<file path="src/rtl/mem_word.sv">
`default_nettype none
// ============================================================================
// Module   : mem_word
// Purpose  : One addressable storage word of a memory array. A WIDTH-bit
//            register is written or read under a word-select line and a shared
//            read/write strobe. The array ORs every word's o bus together, so
//            an unselected or non-reading word drives zeros.
// Revision : 1.0 - initial release
// ----------------------------------------------------------------------------
// Parameters:
//   WIDTH    - data width of the stored word, i and o
//   RST_VAL  - value loaded into the storage register on reset
// Ports:
//   clk      in   1      system clock, rising edge
//   rst_n    in   1      asynchronous active-low reset
//   RW       in   1      1 = read, 0 = write (only meaningful with select=1)
//   select   in   1      word enable from the address decoder
//   i        in   WIDTH  write data
//   o        out  WIDTH  registered read data, zero when not reading
//   rd_valid out  1      o carries valid read data this cycle
//   written  out  1      word written at least once since reset
//   par_o    out  1      even parity of o (present only with MEM_WORD_PARITY_EN)
// Build option:
//   MEM_WORD_PARITY_EN - when defined, a parity bit is stored with the word on
//                        every write and returned on par_o alongside o.
// ============================================================================
module mem_word #(
  parameter int               WIDTH   = 8,
  parameter logic [WIDTH-1:0] RST_VAL = '0
) (
  input  logic             clk,
  input  logic             rst_n,
  input  logic             RW,
  input  logic             select,
  input  logic [WIDTH-1:0] i,
  output logic [WIDTH-1:0] o,
  output logic             rd_valid,
  output logic             written
`ifdef MEM_WORD_PARITY_EN
  ,
  output logic             par_o
`endif
);

  logic [WIDTH-1:0] word_q, word_d;
  logic [WIDTH-1:0] o_q, o_d;
  logic             rd_valid_q, rd_valid_d;
  logic             written_q, written_d;

  logic             w_wr_en;
  logic             w_rd_en;

  assign w_wr_en = select & ~RW;
  assign w_rd_en = select &  RW;

  // o is driven only on a read cycle; every other cycle it returns to zero so
  // the array-level OR of all words is not corrupted by idle words.
  always_comb begin
    word_d     = word_q;
    written_d  = written_q;
    o_d        = '0;
    rd_valid_d = 1'b0;
    if (w_wr_en) begin
      word_d    = i;
      written_d = 1'b1;
    end else if (w_rd_en) begin
      o_d        = word_q;
      rd_valid_d = 1'b1;
    end
  end

  always_ff @(posedge clk or negedge rst_n) begin
    if (!rst_n) begin
      word_q     <= RST_VAL;
      o_q        <= '0;
      rd_valid_q <= 1'b0;
      written_q  <= 1'b0;
    end else begin
      word_q     <= word_d;
      o_q        <= o_d;
      rd_valid_q <= rd_valid_d;
      written_q  <= written_d;
    end
  end

  assign o        = o_q;
  assign rd_valid = rd_valid_q;
  assign written  = written_q;

`ifdef MEM_WORD_PARITY_EN
  // The parity bit makes the total count of ones (word plus parity) even, so
  // it is simply the XOR reduction of the data it protects.
  localparam logic RST_PAR = ^RST_VAL;

  logic par_store_q, par_store_d;
  logic par_out_q, par_out_d;

  always_comb begin
    par_store_d = par_store_q;
    par_out_d   = 1'b0;
    if (w_wr_en) begin
      par_store_d = ^i;
    end else if (w_rd_en) begin
      par_out_d = par_store_q;
    end
  end

  always_ff @(posedge clk or negedge rst_n) begin
    if (!rst_n) begin
      par_store_q <= RST_PAR;
      par_out_q   <= 1'b0;
    end else begin
      par_store_q <= par_store_d;
      par_out_q   <= par_out_d;
    end
  end

  assign par_o = par_out_q;
`endif

endmodule
`default_nettype wire

</file>
<file path="config.mk">
export PLATFORM = ihp-sg13g2
export DESIGN_NAME = mem_word
export DESIGN_NICKNAME = d
export VERILOG_FILES = /design/src/rtl/mem_word.sv
export SDC_FILE = /design/constraint.sdc
export NUM_CORES = 1
export LEC_CHECK = 0
export BUFFER_PORTS_ARGS = -buffer_cell sg13g2_buf_4
export CORE_AREA = 22 22 85 88
export CTS_CLUSTER_SIZE = 7
export DETAILED_ROUTE_END_ITERATION = 10
export DIE_AREA = 0 0 107 110
export GPL_TIMING_DRIVEN = 0
export SLEW_MARGIN = 25
export SYNTH_ARGS = -nofsm -noshare
export SYNTH_HDL_FRONTEND = slang
export SYNTH_SLANG_ARGS = --single-unit
</file>
<file path="constraint.sdc">
create_clock -name clk -period 0.9 [get_ports clk]
set_input_delay 0.18 -clock clk [delete_from_list [all_inputs] [get_ports clk]]
set_output_delay 0.18 -clock clk [all_outputs]
set_load 0.005 [all_outputs]
</file>
# [Word level (Yosys, flattened, before mapping)]
# Cells that the tools add are included.
[word_totals] register_bits=18 in_bits=12 output_inout_bits=10 wordCells=11
[op_classes] mux=4 n_bitwise=3
[ops] op="8-bit two-way mux" n=2
[ops] op="1-bit bitwise AND" n=2
[ops] op="1-bit two-way mux" n=2
[ops] op="1-bit inverter" n=1

# [Depth between registers and ports, before layout]
[depth] word_depth=3 mapped_depth=3 ltp_nobuf=2

# [Worst setup path before layout]
# No wires, ideal clock.
[synth_path] path_kind="in2reg" start="in select" end="reg word_q[0]" t_arrival_ns=0.509 required_time_ns=0.778 path_slack_ns=0.269 path_stages=3 n_path_buf=1 path_cell_list="nor2b_2 > buf_8 > mux2_1"
[synth_between] elab_chain_len=1
[synth_lines] item="start: declaration" line="34" rtl="input logic select,"
[synth_lines] item="1-bit bitwise AND" line="53" rtl="assign w_wr_en = select & ~RW;"
[synth_lines] item="end signal: assignment" line="79" rtl="word_q <= word_d;"
[synth_lines] item="end: declaration" line="45" rtl="logic [WIDTH-1:0] word_q, word_d;"
# No other way between the ends.
# A chain may end at the register's enable or synchronous reset.

# [Worst setup path after layout]
[layout_path] start="in select" end="reg word_q[5]"
# The elaborated chain is that of the path after synthesis.

==> parameters.txt <==
Parameter                              Value

STA
  Setup repair after global routing missed its margin    false
  Count of final setup violators    0
  Final worst clock skew    0.004938 ns
  Crit path setup slack, layout    0.1382 ns
  Number of hold violations in the final report    0
  Final Max Slew Viols    0
  Worst Hold Slack    between 0.15 and 0.2 ns
  Pins over their fanout limit    0
  Slew margin rel.    slightly above 90%
  Final cycle utilization of the critical path    around 85%
  F_max    roughly 1.3 GHz
  Setup TNS    0 ns
  Pin slew with the least headroom to its limit    0.2207 ns
  Fin crit period    roughly 0.76 ns

Layout
  Final layout net count    83
  Final standard cell count with taps included and fillers excluded    between 70 and 80
  Fill cells    245
  Inserted Diodes    0
  Fraction of layout instances using a drive strength above 1    between 40 and 50%
  Commonest cells after routing, fill and taps aside    21 x buf_4, 18 x dfrbpq_1, 9 x and2_1
  Most frequent standard cell in the layout excluding fill and tap cells    buf_4
  Area delta synth->final    33.49%

Pwr
  Leakage power    between 0.15 and 0.2 uW
  Areal power density over the cells    1020 nW/um2
  Max VDD drop    roughly 4.9 mV

Die
  Placeable Area    between 4000 and 5000 um2
  Starting density of the core    around 29%
  Tap cells    0
  Overall die area    roughly 12,000 um2
  I/O pin count    22
  Die width    between 100 and 150 um
  Y dimension of the die    approximately 110 um
  Number of rows in the core area    17

Worst setup path
  Critical path required time    between 0.9 and 1 ns
  Startpoint type of the worst setup path    primary input
  Type of destination of the critical path    flip-flop
  Worst-path maximum fanout    8
  Worst stage delay on the critical path    between 0.2 and 0.25 ns
  Critical Path, Cell by Cell    buf_4, nor2b_2, buf_8, buf_1, mux2_1
  WS Path Type    in2reg
  Cell at the slowest stage of the critical path    mux2_1
  Critical path data arrival time    slightly above 0.8 ns

GRT
  Initial antenna violation count    0
  Sum of overflow across all layers after global routing    0
  Via count of the first global-routing pass    between 400 and 500
  Maximum number of pins on one net before global-route repair    9
  Global-route wire length before repair    between 3 and 4 mm
  GRT Total Usage    under 10%

Clocking
  Max Buffers Root-to-Sink    2
  TritonCTS clock tree    done
  Clock slew at the register clock pins of the worst setup and hold paths    roughly 0.050 ns
  Post-cts resize count    0
  Later-pin clock latency in the skew report    about 0.18 ns
  CTS Sinks    18
  Count of hold buffers inserted by post-cts repair    0
  Number of levels the H-tree was split into    2
  Root buf cell    buf_2
  Postcts setup bufs    0
  Number of buffers inserted during clock tree synthesis    5

Route
  Detailed-route wire length    approximately 1.9 mm
  Vias    between 300 and 400
  Number of iterations in the first detailed-routing pass    2
  Wire length per cell after detailed routing    between 20 and 30 um
  DRT antenna net count    0
  Total DRC errors in the routed layout    0
  Metal4 wire len    0 um
  Initial detailed-routing violation count    3
  Metal3 routed wirelength    993 um
  Mean number of vias per cell    a little under 5
  Metal2 wire length    ~940 um

Logic synthesis
  Synthesized cell area    1165 um2
  Syn Inst Count    39
  Synth Register Bits    18
  Synthesized Nets    just over 50
  Largest area contributor in the netlist    dfrbpq_1
  Average size of a mapped cell    between 20 and 30 um2
  Cell types with the largest area share after synthesis    dfrbpq_1 76%, mux2_1 12%, and2_1 7.0%
  Yosys warnings    1
  Number of different library cells in the post-synthesis netlist    7
  Area share of the leading cell type in the synthesized netlist    75.70%
  Sequential share of the synthesized area    between 70% and 80%

Placed design
  Half-perimeter wire length of the detailed placement result    roughly 1.5 mm
  Routability congestion estimate from global placement    just under 0.5
  Post-Place Setup Slack    -0.07350 ns
  Cell total after placement    between 60 and 70
  Quantity of I/O buffers inserted on ports    21

Run
  Maximum capacitance violations    0

Run status
  Status    finished clean

Worst hold path
  Worst hold path type    in2async
[sequential cells by signal, summed over array words and instances, names as in the netlist]
| name | cells |
|---|---|
| written | 1 |
| word_q | 8 |
| o | 8 |
| rd_valid | 1 |
[kinds of logic after synthesis]
logic type / after synthesis / synth area share [%]
flip-flops: 18 / 75.70
AND/OR/NAND/NOR: 11 / 9.034
multiplexers: 8 / 12.46
buffers and inverters: 2 / 2.804
[final timing paths]
path,from,to,slack [ns],cells after the start
max,select,word_q[5],0.14,5
min,rst_n,o[5],0.18,1
max reg2reg,written,written,0.47,1
min reg2reg,word_q[4],o[4],0.28,1
max in group asynchronous,rst_n,o[3],0.18,3
min in group clk,i[0],word_q[0],0.18,2
[per-stage QoR]
step                      area [um2]  total power [uW]  utilization [%]
after floorplan                 1165              1238                -
after global placement          1470              1311            36.37
after detailed placement        1499              1319            37.09
after CTS                       1555              1603            38.48
after global routing            1555              1645            38.48
final                           1555              1587            38.48
[area by class of cell]
type	count	area (um2)	share of cell area, %
Buffer	2	32.66	2.100
Clock buffer	5	45.36	2.917
Clock inverter	2	10.89	0.7001
Multi-Input combinational cell	19	250.4	16.10
Sequential cell	18	881.8	56.71
Timing Repair Buffer	25	333.9	21.47
[cell usage after synthesis]
cell and instances:
buf_2 1, and2_1 9, nor2b_2 1, dfrbpq_1 18
mux2_1 8, buf_8 1, or2_2 1
[per-layer routing]
metal / part of all wire, % / up-vias / GRT usage (%)
Metal1: - / 203 / -
Metal2: 49 / 149 / 5.678
Metal3: 51 / 0 / 4.713
Metal4: 0 / 0 / 0
Metal5: 0 / - / 0
[power breakdown]
group | total (uW) | internal [uW] | switching [uW]
sequential | 1170 | 1150 | 19.3
combinational | 126 | 88.7 | 37.7
clock | 287 | 117 | 170
[critical path, delay by kind of cell]
kind | cells | cell delay (ns)
buf+inv | 3 | 0.34
mux | 1 | 0.21
simple gates | 1 | 0.11
No activity file was read; power rests on OpenSTA's default activity.
